--- src/rtl/branch_ctrl_seq_pkg.sv ---
// Shared types and constants for the fetch + conditional-branch control sequencer.
package branch_ctrl_seq_pkg;

  typedef enum logic [2:0] {
    ST_IDLE = 3'd0,
    ST_T0   = 3'd1,
    ST_T1   = 3'd2,
    ST_T2   = 3'd3,
    ST_T3   = 3'd4,
    ST_T4   = 3'd5,
    ST_T5   = 3'd6,
    ST_T6   = 3'd7
  } state_e;

  typedef enum logic [1:0] {
    C2_ZR = 2'b00,
    C2_NZ = 2'b01,
    C2_PL = 2'b10,
    C2_MI = 2'b11
  } c2_e;

  localparam logic [5:0] ALU_ADD_DEF  = 6'd0;
  localparam logic [5:0] ALU_IDLE_DEF = 6'd13;
  localparam logic [4:0] OPC_BR_DEF   = 5'b10010;

  typedef struct packed {
    logic pc_out;
    logic mar_in;
    logic inc_pc;
    logic read;
    logic mdr_in;
    logic mdr_out;
    logic ir_in;
    logic r_out;
    logic con_in;
    logic y_in;
    logic c_out;
    logic z_in;
    logic zlo_out;
    logic pc_in;
    logic busy;
  } strobes_t;

  function automatic logic branch_cond(input logic [1:0] c2, input logic is_zero,
                                       input logic sign_bit);
    logic res;
    case (c2_e'(c2))
      C2_ZR:   res = is_zero;
      C2_NZ:   res = !is_zero;
      C2_PL:   res = !sign_bit;
      C2_MI:   res = sign_bit;
      default: res = 1'b0;
    endcase
    return res;
  endfunction

endpackage

--- src/rtl/branch_ctrl_seq_con_ff.sv ---
// CON flip-flop: decodes the C2 branch condition against the Ra value on the bus
// and captures the result whenever con_in_i is strobed.
module con_ff_logic
  import branch_ctrl_seq_pkg::*;
#(
  parameter int DATA_W = 32
) (
  input  logic              clock,
  input  logic              clr,
  input  logic              con_in_i,
  input  logic [1:0]        c2_i,
  input  logic [DATA_W-1:0] bus_i,
  output logic              con_ff_o
);

  logic cond_s;
  logic con_ff_q;

  always_comb begin
    cond_s = branch_cond(c2_i, (bus_i == '0), bus_i[DATA_W-1]);
  end

  always_ff @(posedge clock or negedge clr) begin
    if (!clr) begin
      con_ff_q <= 1'b0;
    end else if (con_in_i) begin
      con_ff_q <= cond_s;
    end else begin
      con_ff_q <= con_ff_q;
    end
  end

  assign con_ff_o = con_ff_q;

endmodule

--- src/rtl/branch_ctrl_seq.sv ---
// Fetch + conditional-branch control sequencer: walks T0..T6, each STEP_CYCLES clocks long,
// and drives registered datapath strobes decoded from the next state.
module branch_ctrl_seq
  import branch_ctrl_seq_pkg::*;
#(
  parameter int                   DATA_W      = 32,
  parameter int                   REG_IDX_W   = 4,
  parameter int                   ALU_SEL_W   = 6,
  parameter logic [ALU_SEL_W-1:0] ALU_ADD     = ALU_SEL_W'(ALU_ADD_DEF),
  parameter logic [ALU_SEL_W-1:0] ALU_IDLE    = ALU_SEL_W'(ALU_IDLE_DEF),
  parameter logic [4:0]           OPC_BR      = OPC_BR_DEF,
  parameter int                   STEP_CYCLES = 4
) (
  input  logic                 clock,
  input  logic                 clr,
  input  logic                 start,
  input  logic [DATA_W-1:0]    ir,
  input  logic [DATA_W-1:0]    bus_in,
  output logic                 pc_out,
  output logic                 mar_in,
  output logic                 inc_pc,
  output logic                 read,
  output logic                 mdr_in,
  output logic                 mdr_out,
  output logic                 ir_in,
  output logic [REG_IDX_W-1:0] gra,
  output logic                 r_out,
  output logic                 con_in,
  output logic                 y_in,
  output logic                 c_out,
  output logic [ALU_SEL_W-1:0] alu_sel,
  output logic                 z_in,
  output logic                 zlo_out,
  output logic                 pc_in,
  output logic                 con_ff,
  output logic                 busy,
  output logic                 done,
  output logic                 illegal
);

  // A one-cycle step still needs a 1-bit counter; it simply never leaves zero.
  localparam int              CNT_W    = (STEP_CYCLES > 1) ? $clog2(STEP_CYCLES) : 1;
  localparam logic [CNT_W-1:0] CNT_LAST = CNT_W'(STEP_CYCLES - 1);

  state_e                state_q, state_d;
  logic [CNT_W-1:0]      cnt_q, cnt_d;
  strobes_t              stb_q, stb_d;
  logic [REG_IDX_W-1:0]  gra_q, gra_d;
  logic [ALU_SEL_W-1:0]  alu_q, alu_d;
  logic                  done_q, done_d;
  logic                  illegal_q, illegal_d;
  logic                  last_s, last_d_s, opc_ok_s, con_ff_s;
  logic                  ir_unused_s;

  assign opc_ok_s    = (ir[DATA_W-1 -: 5] == OPC_BR);
  assign ir_unused_s = ^{ir[22:21], ir[18:0]};

  always_comb begin
    state_d   = state_q;
    cnt_d     = cnt_q;
    done_d    = 1'b0;
    illegal_d = 1'b0;
    last_s    = (cnt_q == CNT_LAST);
    if (state_q == ST_IDLE) begin
      if (start) begin
        state_d = ST_T0;
        cnt_d   = '0;
      end else begin
        state_d = ST_IDLE;
      end
    end else if (last_s) begin
      cnt_d = '0;
      case (state_q)
        ST_T0: state_d = ST_T1;
        ST_T1: state_d = ST_T2;
        // Opcode is checked as T3 would be entered, so a bad IR never shows T3 strobes.
        ST_T2: begin
          if (opc_ok_s) begin
            state_d = ST_T3;
          end else begin
            state_d   = ST_IDLE;
            illegal_d = 1'b1;
          end
        end
        ST_T3: state_d = ST_T4;
        ST_T4: state_d = ST_T5;
        ST_T5: state_d = ST_T6;
        ST_T6: begin
          state_d = ST_IDLE;
          done_d  = 1'b1;
        end
        default: state_d = ST_IDLE;
      endcase
    end else begin
      cnt_d = cnt_q + CNT_W'(1);
    end
  end

  always_comb begin
    stb_d      = '0;
    gra_d      = '0;
    alu_d      = ALU_IDLE;
    last_d_s   = (cnt_d == CNT_LAST);
    stb_d.busy = (state_d != ST_IDLE);
    case (state_d)
      ST_T0: begin
        stb_d.pc_out = 1'b1;
        stb_d.mar_in = 1'b1;
        stb_d.inc_pc = last_d_s;
      end
      ST_T1: begin
        stb_d.read   = 1'b1;
        stb_d.mdr_in = 1'b1;
      end
      ST_T2: begin
        stb_d.mdr_out = 1'b1;
        stb_d.ir_in   = 1'b1;
      end
      ST_T3: begin
        gra_d        = ir[23 +: REG_IDX_W];
        stb_d.r_out  = 1'b1;
        stb_d.con_in = last_d_s;
      end
      ST_T4: begin
        stb_d.pc_out = 1'b1;
        stb_d.y_in   = 1'b1;
      end
      ST_T5: begin
        stb_d.c_out = 1'b1;
        stb_d.z_in  = 1'b1;
        alu_d       = ALU_ADD;
      end
      ST_T6: begin
        if (con_ff_s) begin
          stb_d.zlo_out = 1'b1;
          stb_d.pc_in   = 1'b1;
        end else begin
          stb_d.zlo_out = 1'b0;
        end
      end
      default: stb_d.busy = 1'b0;
    endcase
  end

  always_ff @(posedge clock or negedge clr) begin
    if (!clr) begin
      state_q   <= ST_IDLE;
      cnt_q     <= '0;
      stb_q     <= '0;
      gra_q     <= '0;
      alu_q     <= ALU_IDLE;
      done_q    <= 1'b0;
      illegal_q <= 1'b0;
    end else begin
      state_q   <= state_d;
      cnt_q     <= cnt_d;
      stb_q     <= stb_d;
      gra_q     <= gra_d;
      alu_q     <= alu_d;
      done_q    <= done_d;
      illegal_q <= illegal_d;
    end
  end

  con_ff_logic #(.DATA_W(DATA_W)) u_con_ff (
    .clock    (clock),
    .clr      (clr),
    .con_in_i (stb_q.con_in),
    .c2_i     (ir[20:19]),
    .bus_i    (bus_in),
    .con_ff_o (con_ff_s)
  );

  assign pc_out  = stb_q.pc_out;
  assign mar_in  = stb_q.mar_in;
  assign inc_pc  = stb_q.inc_pc;
  assign read    = stb_q.read;
  assign mdr_in  = stb_q.mdr_in;
  assign mdr_out = stb_q.mdr_out;
  assign ir_in   = stb_q.ir_in;
  assign r_out   = stb_q.r_out;
  assign con_in  = stb_q.con_in;
  assign y_in    = stb_q.y_in;
  assign c_out   = stb_q.c_out;
  assign z_in    = stb_q.z_in;
  assign zlo_out = stb_q.zlo_out;
  assign pc_in   = stb_q.pc_in;
  assign busy    = stb_q.busy;
  assign gra     = gra_q;
  assign alu_sel = alu_q;
  assign done    = done_q;
  assign illegal = illegal_q;
  assign con_ff  = con_ff_s;

endmodule

--- config.mk ---
export PLATFORM = ihp-sg13g2
export DESIGN_NAME = branch_ctrl_seq
export DESIGN_NICKNAME = d
export VERILOG_FILES = /design/src/rtl/branch_ctrl_seq_pkg.sv /design/src/rtl/branch_ctrl_seq_con_ff.sv /design/src/rtl/branch_ctrl_seq.sv
export SDC_FILE = /design/constraint.sdc
export NUM_CORES = 1
export LEC_CHECK = 0
export BUFFER_PORTS_ARGS = -buffer_cell sg13g2_buf_1
export CAP_MARGIN = 15
export CORE_MARGIN = 17
export CORE_UTILIZATION = 42
export DETAILED_ROUTE_END_ITERATION = 8
export GPL_ROUTABILITY_DRIVEN = 0
export PLACE_DENSITY = 0.88
export SYNTH_ARGS = -nofsm -noshare
export SYNTH_HDL_FRONTEND = slang
export SYNTH_HIERARCHICAL = 1
export SYNTH_SLANG_ARGS = --single-unit
--- constraint.sdc ---
create_clock -name clock -period 1.5 [get_ports clock]
set_clock_uncertainty 0.2 [all_clocks]
set_input_delay 0.225 -clock clock [delete_from_list [all_inputs] [get_ports clock]]
set_output_delay 0.225 -clock clock [all_outputs]
set_load 0.005 [all_outputs]
Yosys cells after proc, flatten, opt, wreduce, memory -nomap -nowiden
Index checks and enable logic that the tools add are counted.
W data, S select, Z words.
{"block": "word_totals", "reg_bits": 33, "wordCells": 79}
{"block": "op_classes", "n_addsub": 1, "eq_ne": 20, "muxes": 28, "reduce_logical": 8}
{"op": "$logic_not A32 Y1", "count": 1}
{"op": "$eq A3 B3 Y1 const B", "count": 8}
{"op": "$mux W2", "count": 9}
{"op": "$pmux W3 S6", "count": 1}
{"op": "$eq A3 B2 Y1 const B", "count": 4}
{"op": "$mux W1", "count": 12}
{"op": "$mux W3", "count": 3}
{"op": "$eq A2 B2 Y1 const B", "count": 4}
{"op": "$mux W4", "count": 2}
{"op": "$reduce_or A7 Y1", "count": 1}
{"op": "$eq A3 B1 Y1 const B", "count": 2}
{"op": "$eq A5 B5 Y1 const B", "count": 1}
{"op": "$pmux W1 S4", "count": 1}
{"op": "$logic_not A3 Y1", "count": 1}
{"op": "$reduce_bool A3 Y1", "count": 1}
{"op": "$add A2 B1 Y2 const B", "count": 1}
{"op": "$eq A2 B1 Y1 const B", "count": 1}
{"op": "$logic_not A1 Y1", "count": 2}
{"op": "$logic_not A2 Y1", "count": 1}
{"op": "$reduce_or A2 Y1", "count": 1}

Longest topological paths before layout
Gate-level depths: netlist of the first run.
{"block": "depth", "depth_word": 8, "ltp_mapped": 5, "depth_no_buf": 4}

Modules after synthesis
Netlist of the first run, hierarchy kept.
{"mod": "branch_ctrl_seq", "instances": 1, "cells_each": 90, "area_per_inst_um2": 1758.1, "seq_area_each_um2": 1126.7}
{"mod": "con_ff_logic", "instances": 1, "cells_each": 22, "area_per_inst_um2": 303.0, "seq_area_each_um2": 49.0}

Worst setup path before layout of the first run
OpenSTA, ideal clock, no wires.
{"block": "synth_timing", "kind": "flip-flop to flip-flop", "start": "register cnt_q[1]", "end": "register stb_q, in the netlist con_in", "t_arrival_ns": 0.803, "required_time_ns": 1.182, "setup_slack_ns": 0.378, "stages_incl_launch_ff": 5, "path_cell_list": "dfrbpq_1 -> and4_2 -> nand2_2 -> a22oi_1 -> and3_1"}
{"item": "start, declared", "line": "branch_ctrl_seq.sv:46", "text": "logic [CNT_W-1:0] cnt_q, cnt_d;"}
{"item": "start signal, assigned", "line": "branch_ctrl_seq.sv:156", "text": "cnt_q <= cnt_d;"}
{"item": "end signal, assigned", "line": "branch_ctrl_seq.sv:157", "text": "stb_q <= stb_d;"}
{"item": "end, declared", "line": "branch_ctrl_seq.sv:47", "text": "strobes_t stb_q, stb_d;"}

==> results by group, run 1 <==
Job
  – Max-Cap Viols: 0

Yosys
  – Most used DFF post-synth: dfrbpq_1
  – Synth Instances: 112
  – Sequential element share of the synthesized area: 0.5704
  – Main area contributors after synthesis: dfrbpq_1 57%, nor4_2 4.2%, and2_1 4.0%
  – Ys Warns: 4
  – Post-synth cell types: 29
  – Yosys reg bits: 24
  – Leading area contributor after synthesis: dfrbpq_1
  – Post-synth top area share: 0.5704
  – Post-Syn Area: just over 2000 um^2
  – Syn avg cell area: 18.40 um^2

STA
  – Pins over their fanout limit: 0
  – Fin crit share: 0.8535
  – Timing-limited maximum frequency: around 780 MHz
  – Final hold violation count: 0
  – Setup-failing EPs final: 0
  – RSZ-0062 raised after global routing: no
  – Rel. slew slack: 0.8952
  – Post-layout min period: 1.280 ns
  – Slew Limit Fails: 0
  – Setup TNS: 0 ns
  – Worst-Margin Slew: 0.2629 ns

Setup path
  – WS Path Type: flop to flop
  – Nature of the critical path endpoint: flop
  – WP data required: ~1.4 ns
  – CP startpoint: state_q[1]
  – CP arrival: about 1.2 ns
  – Critical path's largest stage delay: approximately 0.25 ns
  – Crit-path cells: and4_2 -> nand2_2 -> a22oi_1 -> and3_1
  – CP max FO: 6
  – Crit start category: flop
  – Worst R2R Start: state_q[1]
  – R2R Setup Slk: ~0.22 ns
  – CP max-delay cell: dfrbpq_1

CTS
  – CTS root buffer: buf_4
  – Clock Path Buffers: 2
  – Worst-Skew Late Latency: ~0.18 ns
  – Cts repair resizes: 0
  – Clk slew on worst S/H paths: approximately 0.040 ns
  – TritonCTS Buffers: 5
  – # hold bufs at CTS: 4
  – Setup Fix Bufs, Post-CTS: 0
  – # H-tree levels: 2
  – Clk sinks: 24
  – CTS tree: done

Pwr
  – Sequential power share: 0.644
  – Highest ir drop seen on vdd: roughly 4300 uV
  – Comb pwr share: 0.216
  – Pint: about 1.3 mW
  – Pwr dens: 629.3 nW/um^2
  – Clock Power Share: 0.140
  – Psw: 362.4 uW
  – Total Power: 1.684 mW
  – Net Sw Frac: 0.2152
  – Leak: around 140 nW

Status
  – Status: completed

Drt
  – Post-DR wirelength/cell: 21.88 um
  – Initial DRT Pass Iterations: 4
  – First DRT Iteration DRCs: just under 70
  – Post-route DRC: 0
  – Vias: just under 1000
  – Wire length on Metal4: ~79 um
  – Final ANT Viol Nets: 0
  – Wire length on Metal3: roughly 1400 um
  – Metal2 wire length: 2613 um
  – Via/cell ratio: between 5 and 6
  – Final WL: just over 4000 um

GRT
  – First-pass GRT wire length: 6372 um
  – GRT overflow: 0
  – GRT Resource Usage Total: 0.05422
  – Vias in the first global route: 963
  – Initial antenna violation count: 0
  – Largest net degree at the start of global routing: 9

Floorplan
  – Initial Utilization: 0.4352
  – Die height: roughly 100 um
  – Die W: around 100 um
  – Number of well taps: 0
  – Top-level I/O count: between 90 and 100
  – Total die area: 10830 um^2
  – Num rows: 18
  – Core Area: 4736 um^2

Cells and area
  – Fraction of layout cells with a size suffix above 1: 0.06878
  – Final #Nets: between 200 and 300
  – # diodes: 0
  – Area taken by multi-input logic gates: around 740 um^2
  – Area growth, synth to finish: 29.84%
  – Sequential Area: about 1200 um^2
  – # fillers: 259

Placement
  – HPWL after DPL: 3535 um
  – Input/output buffers: 70

Min path
  – HP Class: primary input to async pin
## sequential cells by signal, indices dropped and copies added (netlist names)
name and flops:
ir_in 1, u_con_ff/con_ff_o 1, mar_in 1, gra 4, inc_pc 1, con_in 1
cnt_q 2, state_q 3, pc_in 1, done 1, mdr_in 1, c_out 1
busy 1, illegal 1, y_in 1, pc_out 1, r_out 1, alu_sel 1
## cells by family after synthesis
logic type | Yosys count | share of synthesized area
DFF | 24 | 0.5704
xor gates and xnor gates | 3 | 0.02113
other | 1 | 0.003521
and+or+nand+nor | 54 | 0.2764
buffers and inverters | 17 | 0.06602
AOI/OAI and AO/OA | 13 | 0.06248
## path summary, 6_finish.rpt
| kind | endpoint | cells after the start |
|---|---|---|
| max in group asynchronous | gra[1] | 2 |
| setup / recovery | con_in | 4 |
| min in group clock | pc_in | 2 |
| setup reg to reg | con_in | 4 |
| hold / removal | ir_in | 1 |
| hold reg to reg | pc_in | 2 |
## cell type report
type,instances,area share
flip-flops and latches,24,0.4393
multi-input cells,70,0.2773
repair buffers,82,0.2359
clock buffers,5,0.02712
inverters,5,0.01220
tie cells,3,0.008136
## critical path, delay by kind of cell (launching register included)
family             cells  cell delay [ns]
AOI/OAI and AO/OA      1             0.23
DFF                    1             0.25
and+or+nand+nor        3             0.49
## layer usage
| layer | vias to the layer above | GRT usage | share of wire |
|---|---|---|---|
| Metal1 | 554 | - | - |
| Metal2 | 390 | 0.1625 | 0.63 |
| Metal4 | 0 | 0 | 0.019 |
| Metal5 | - | 0 | 0 |
| Metal3 | 17 | 0.06739 | 0.35 |
## Yosys cell counts, types with 4 or more instances
| master | n |
|---|---|
| nand3_1 | 6 |
| buf_1 | 9 |
| and2_1 | 9 |
| nor2_1 | 7 |
| nor4_2 | 4 |
| nand2b_1 | 4 |
| dfrbpq_1 | 24 |
| nor4_1 | 4 |
| inv_1 | 4 |
| nor3_1 | 4 |
| a21oi_1 | 4 |
| o21ai_1 | 6 |
| nand2_1 | 5 |
## per-stage QoR
stage | setup slack [ns] | instance area [um^2] | utilization | hold slack (ns) | cells
finish | 0.2198 | 2676 | 0.5651 | 0.09912 | 189
global route | 0.1514 | 2676 | 0.5651 | 0.1077 | 189
CTS | 0.2156 | 2676 | 0.5651 | 0.09945 | 189
detailed placement | 0.2304 | 2538 | 0.5360 | 0.08450 | 180
global placement | 0.2327 | 2538 | 0.5360 | 0.08439 | 180
floorplan | 0.3783 | 2076 | - | 0.07427 | 114
## power by group through the flow
stage	logic (mW)	clock network, mW	registers [mW]
2_1_floorplan	0.239	0	1.09
3_3_place_gp	0.348	0	1.09
3_5_place_dp	0.358	0	1.09
4_1_cts	0.367	0.248	1.08
5_1_grt	0.422	0.270	1.09
6_report	0.364	0.236	1.08
## placed cells by master, fill, tap and decap left out, drive strengths merged
cell type    netlist  final
tielo              1      3
a22oi              1      1
inv                5      5
dlygate4sd3        0      4
nand2              6      6
nand3b             3      3
xor2               1      1
buf               12     83
nand3              6      6
nor3               5      5
and3               2      2
or4                1      1
dfrbpq            24     24
and2               9      9
a21o               1      1
nand4              2      2
nor4               8      8
xnor2              2      2
nor2               7      7
o21ai              6      6
a21oi              4      4
nand2b             4      4
and4               1      1
a221oi             1      1
Power figures use the tool's default switching activity.
==> run 2: changes to the inputs <==
--- a/config.mk
+++ b/config.mk
@@ -11,6 +11,7 @@
 export CORE_UTILIZATION = 42
 export DETAILED_ROUTE_END_ITERATION = 8
 export GPL_ROUTABILITY_DRIVEN = 0
+export GPL_TIMING_DRIVEN = 0
 export PLACE_DENSITY = 0.88
 export SYNTH_ARGS = -nofsm -noshare
 export SYNTH_HDL_FRONTEND = slang
==> constraint.sdc (replaced) <==
create_clock -name clock -period 1.4 [get_ports clock]
set_clock_uncertainty 0.2 [all_clocks]
set_input_delay 0.21 -clock clock [delete_from_list [all_inputs] [get_ports clock]]
set_output_delay 0.21 -clock clock [all_outputs]
set_load 0.005 [all_outputs]
==> results by group, run 2 (synthesis results as in run 1) <==
CTS
  – TritonCTS Buffers: 5
  – CTS root buffer: buf_4
  – Clock Path Buffers: 2
  – Clk sinks: 24
  – CTS tree: done
  – Clk slew on worst S/H paths: around 0.040 ns
  – Worst-Skew Late Latency: approximately 0.18 ns
  – # H-tree levels: 2

GRT
  – First-pass GRT wire length: between 6000 and 7000 um
  – GRT overflow: 0
  – Vias in the first global route: about 1000
  – GRT Resource Usage Total: 0.05762
  – Largest net degree at the start of global routing: 9
  – Initial antenna violation count: 0

STA
  – Pins over their fanout limit: 0
  – Post-layout min period: 1.292 ns
  – Slew Limit Fails: 0
  – Rel. slew slack: 0.9105
  – Setup-failing EPs final: 0
  – Fin crit share: 0.9227
  – Timing-limited maximum frequency: a little under 800 MHz
  – Worst-Margin Slew: between 0.2 and 0.25 ns
  – Final hold violation count: 0
  – RSZ-0062 raised after global routing: no
  – Setup TNS: 0 ns

Floorplan
  – Top-level I/O count: 95
  – Number of well taps: 0
  – Initial Utilization: 0.4352
  – Total die area: ~11000 um^2
  – Num rows: 18
  – Die height: 104.1 um
  – Die W: 104.1 um
  – Core Area: between 4000 and 5000 um^2

Cells and area
  – Commonest cells after routing, fill and taps aside: 88 x buf_1, 24 x dfrbpq_1, 9 x and2_1
  – Area growth, synth to finish: 35.65%
  – # diodes: 0
  – Max reg flops: 4
  – Most common cell after layout, fill and taps aside: buf_1
  – Post-route design area: 2796 um^2
  – # fillers: about 250
  – Final #Nets: around 270
  – Fraction of layout cells with a size suffix above 1: 0.08374

Drt
  – Post-route DRC: 0
  – First DRT Iteration DRCs: 39
  – Vias: 1060
  – Final WL: about 4700 um
  – Final ANT Viol Nets: 0
  – Initial DRT Pass Iterations: 4
  – Post-DR wirelength/cell: roughly 23 um
  – Via/cell ratio: 5.222

Min path
  – Worst Min Path Start: start
  – Hold worst-path end: state_q[0]
  – HP Class: primary input to flop
  – Hold path depth: 3

Placement
  – Placement Cell Area: 2642 um^2
  – Input/output buffers: 70
  – HPWL after DPL: about 3700 um

Setup path
  – CP max FO: 8
  – R2R Setup Slk: 0.11 ns
  – Worst R2R Start: state_q[1]
  – Nature of the critical path endpoint: flop
  – R2r endpoint: con_in
  – WS Path Type: flop to flop
  – Crit start category: flop
  – CP arrival: approximately 1.2 ns
  – CP startpoint: state_q[1]
  – WP data required: 1.27 ns
  – FF-to-FF path depth: 7

Job
  – Max-Cap Viols: 0

Pwr
  – Pwr dens: roughly 670 nW/um^2
  – Leak: 135.5 nW
  – Highest ir drop seen on vdd: 2001 uV

Status
  – Status: completed
## run 2: cell types whose count changed in the layout (fill, tap and decap cells not counted), sizes merged
cell	before	now
buf	83	97
## run 2: timing repair
item                                    4_1_cts  5_1_grt
setup buffers                                 0        2
hold buffers                                  4        0
gates resized for setup                       0        0
endpoints found under the hold margin         4        0
endpoints found under the setup margin        0        2
## run 2: metrics by stage
stage | setup slack [ns] | hold WS [ns] | utilization | std cells | total power [mW]
after floorplan | 0.2783 | 0.07427 | - | 114 | 1.428
after global placement | 0.1116 | 0.08163 | 0.5456 | 184 | 1.563
after detailed placement | 0.07339 | 0.09371 | 0.5579 | 192 | 1.588
after CTS | 0.05926 | 0.09781 | 0.5870 | 201 | 1.852
after global routing | 0.05178 | 0.1025 | 0.5904 | 203 | 1.948
final | 0.1082 | 0.09762 | 0.5904 | 203 | 1.860
## run 2: routing by layer
layer | share of wire | vias to the layer above | GRT usage | wire length [um]
Metal5 | 0.0015 | - | 0 | 7
Metal4 | 0.023 | 3 | 0 | 107
Metal3 | 0.32 | 27 | 0.06806 | 1534
Metal2 | 0.65 | 448 | 0.1775 | 3073
Metal1 | - | 582 | - | -
## run 2: area by class of cell
class / count / area [um^2] / share of cell area
Multi-Input combinational cell: 70 / 742.1 / 0.2654
Clock buffer: 5 / 72.58 / 0.02596
Timing Repair Buffer: 84 / 647.7 / 0.2317
Buffer: 12 / 103.4 / 0.03699
Inverter: 5 / 32.66 / 0.01168
Sequential cell: 24 / 1176 / 0.4205
Tie cell: 3 / 21.77 / 0.007787
## run 2: power by group
| group | total [mW] | switching (mW) | internal, mW |
|---|---|---|---|
| Clock | 0.258 | 0.127 | 0.131 |
| Sequential | 1.17 | 0.0633 | 1.11 |
| Combinational | 0.429 | 0.228 | 0.201 |
## run 2: how the worst max path moves through the flow
stage          endpoint  cells past startpoint  slack (ns)
6_report         con_in                      7        0.11
5_1_grt          con_in                      7        0.05
4_1_cts          con_in                      6        0.06
3_5_place_dp     con_in                      6        0.07
3_3_place_gp     con_in                      4        0.11
2_1_floorplan    con_in                      4        0.28
## run 2: worst max-delay path, cell delays in order, from the launching register on
cell and delay [ns]:
dfrbpq_1 0.21, buf_4 0.09, buf_1 0.15, nor2_1 0.09, nand3_1 0.09, a22oi_1 0.10
buf_2 0.13, and3_1 0.13
==> run 3: changes to the inputs <==
--- a/config.mk
+++ b/config.mk
@@ -7,11 +7,9 @@
 export LEC_CHECK = 0
 export BUFFER_PORTS_ARGS = -buffer_cell sg13g2_buf_1
 export CAP_MARGIN = 15
-export CORE_MARGIN = 17
 export CORE_UTILIZATION = 42
 export DETAILED_ROUTE_END_ITERATION = 8
 export GPL_ROUTABILITY_DRIVEN = 0
-export GPL_TIMING_DRIVEN = 0
 export PLACE_DENSITY = 0.88
 export SYNTH_ARGS = -nofsm -noshare
 export SYNTH_HDL_FRONTEND = slang
==> results by group, run 3 (synthesis results as in run 1) <==
Status
  – Status: completed

Pwr
  – Pint: approximately 1.4 mW
  – Comb pwr share: 0.205
  – Total Power: roughly 1.8 mW
  – Net Sw Frac: 0.2155
  – Leak: around 140 nW
  – Highest ir drop seen on vdd: 7146 uV
  – Pwr dens: 672.5 nW/um^2
  – Sequential power share: 0.651
  – Clock Power Share: 0.143
  – Psw: 387.8 uW

CTS
  – Setup Fix Bufs, Post-CTS: 0
  – CTS tree: done
  – Cts repair resizes: 0
  – # H-tree levels: 2
  – # hold bufs at CTS: 4
  – TritonCTS Buffers: 5
  – Worst-Skew Late Latency: 0.19 ns
  – CTS root buffer: buf_4
  – Clock Path Buffers: 2
  – Clk slew on worst S/H paths: 0.04 ns
  – Clk sinks: 24

STA
  – RSZ-0062 raised after global routing: no
  – Slew Limit Fails: 0
  – Rel. slew slack: 0.9227
  – Final WS setup: 0.08084 ns
  – Worst-Margin Slew: between 0.15 and 0.2 ns
  – Fin crit share: 0.9423
  – Pins over their fanout limit: 0
  – Setup TNS: 0 ns
  – Final hold violation count: 0
  – Setup-failing EPs final: 0
  – Post-layout min period: around 1.3 ns
  – Timing-limited maximum frequency: roughly 760 MHz

Setup path
  – WP data required: ~1.3 ns
  – WS Path Type: flop to flop
  – FF-to-FF path depth: 5
  – CP max FO: 8
  – Worst R2R Start: cnt_q[1]
  – CP arrival: 1.19 ns
  – Nature of the critical path endpoint: flop
  – Crit-path cells: and4_2 -> nand2_2 -> a22oi_1 -> buf_1 -> and2_1
  – Critical path's largest stage delay: around 0.27 ns
  – Crit-path leading delay family: simple AND/OR/NAND/NOR gates
  – Critical path depth: 5
  – Crit start category: flop
  – R2r endpoint: gra[1]
  – CP max-delay cell: dfrbpq_1
  – CP bufs+invs: 1
  – CP startpoint: cnt_q[1]
  – R2R Setup Slk: around 0.08 ns

Min path
  – Worst Min Path Start: start
  – Hold path depth: 3
  – Hold worst-path end: cnt_q[1]
  – HP Class: primary input to flop

Floorplan
  – Initial Utilization: 0.4352
  – Die W: roughly 110 um
  – Die height: approximately 110 um
  – Num rows: 18
  – Core Area: around 4700 um^2
  – Total die area: between 10000 and 15000 um^2
  – Number of well taps: 0
  – Top-level I/O count: 95

Cells and area
  – Fraction of layout cells with a size suffix above 1: 0.06878
  – Final #Nets: around 260
  – Most common cell after layout, fill and taps aside: buf_1
  – # diodes: 0
  – Max reg flops: 4
  – # fillers: around 270
  – Commonest cells after routing, fill and taps aside: 78 x buf_1, 24 x dfrbpq_1, 9 x and2_1
  – Area growth, synth to finish: 29.84%

GRT
  – Largest net degree at the start of global routing: 9
  – Vias in the first global route: just over 900
  – GRT overflow: 0
  – GRT Resource Usage Total: 0.05397
  – First-pass GRT wire length: just over 6000 um
  – Initial antenna violation count: 0

Drt
  – First DRT Iteration DRCs: 70
  – Metal2 wire length: between 2000 and 3000 um
  – Post-DR wirelength/cell: 22.35 um
  – Wire length on Metal4: just over 80 um
  – Vias: 961
  – Final ANT Viol Nets: 0
  – Wire length on Metal3: 1381 um
  – Via/cell ratio: about 5.1
  – Final WL: around 4200 um
  – Initial DRT Pass Iterations: 4
  – Post-route DRC: 0

Job
  – Max-Cap Viols: 0

Placement
  – HPWL after DPL: about 3500 um
  – Input/output buffers: 70
  – Pre-CTS setup slack: between 0.09 and 0.1 ns
## run 3: cell count changes in the layout (fill, tap and decap cells not counted), sizes merged
cell  change
buf      -14
## run 3: power groups by stage
stage,clock [mW],combinational [mW],sequential [mW]
final,0.258,0.369,1.17
after global routing,0.291,0.422,1.19
after CTS,0.265,0.373,1.17
after detailed placement,0,0.361,1.19
after global placement,0,0.357,1.18
after floorplan,0,0.256,1.17
## run 3: worst max path at each step
| stage | end | slack [ns] |
|---|---|---|
| after floorplan | con_in | 0.28 |
| after global placement | gra[1] | 0.13 |
| after detailed placement | gra[1] | 0.1 |
| after CTS | gra[1] | 0.08 |
| after global routing | gra[1] | 0.007 |
| final | gra[1] | 0.08 |
## run 3: through the flow
step | hold WS [ns] | instances | area [um^2] | utilization
after floorplan | 0.07427 | 114 | 2076 | -
after global placement | 0.08664 | 180 | 2538 | 0.5360
after detailed placement | 0.09047 | 180 | 2538 | 0.5360
after CTS | 0.07016 | 189 | 2676 | 0.5651
after global routing | 0.08862 | 189 | 2676 | 0.5651
final | 0.07299 | 189 | 2676 | 0.5651
## run 3: layout make-up
cell class,count,area [um^2],area share
repair buffers,82,631.4,0.2359
inverters,5,32.66,0.01220
flip-flops and latches,24,1176,0.4393
tie cells,3,21.77,0.008136
multi-input cells,70,742.1,0.2773
clock buffers,5,72.58,0.02712
## run 3: routing by layer
metal | vias up | part of all wire | track usage
Metal5 | - | 0 | 0
Metal4 | 0 | 0.019 | 0
Metal3 | 18 | 0.33 | 0.05979
Metal2 | 389 | 0.65 | 0.1711
Metal1 | 554 | - | -
## run 3: tightest hold or removal path, cell delays in order
cell and delay [ns]:
buf_1 0.09, nand3b_1 0.09, o21ai_1 0.04
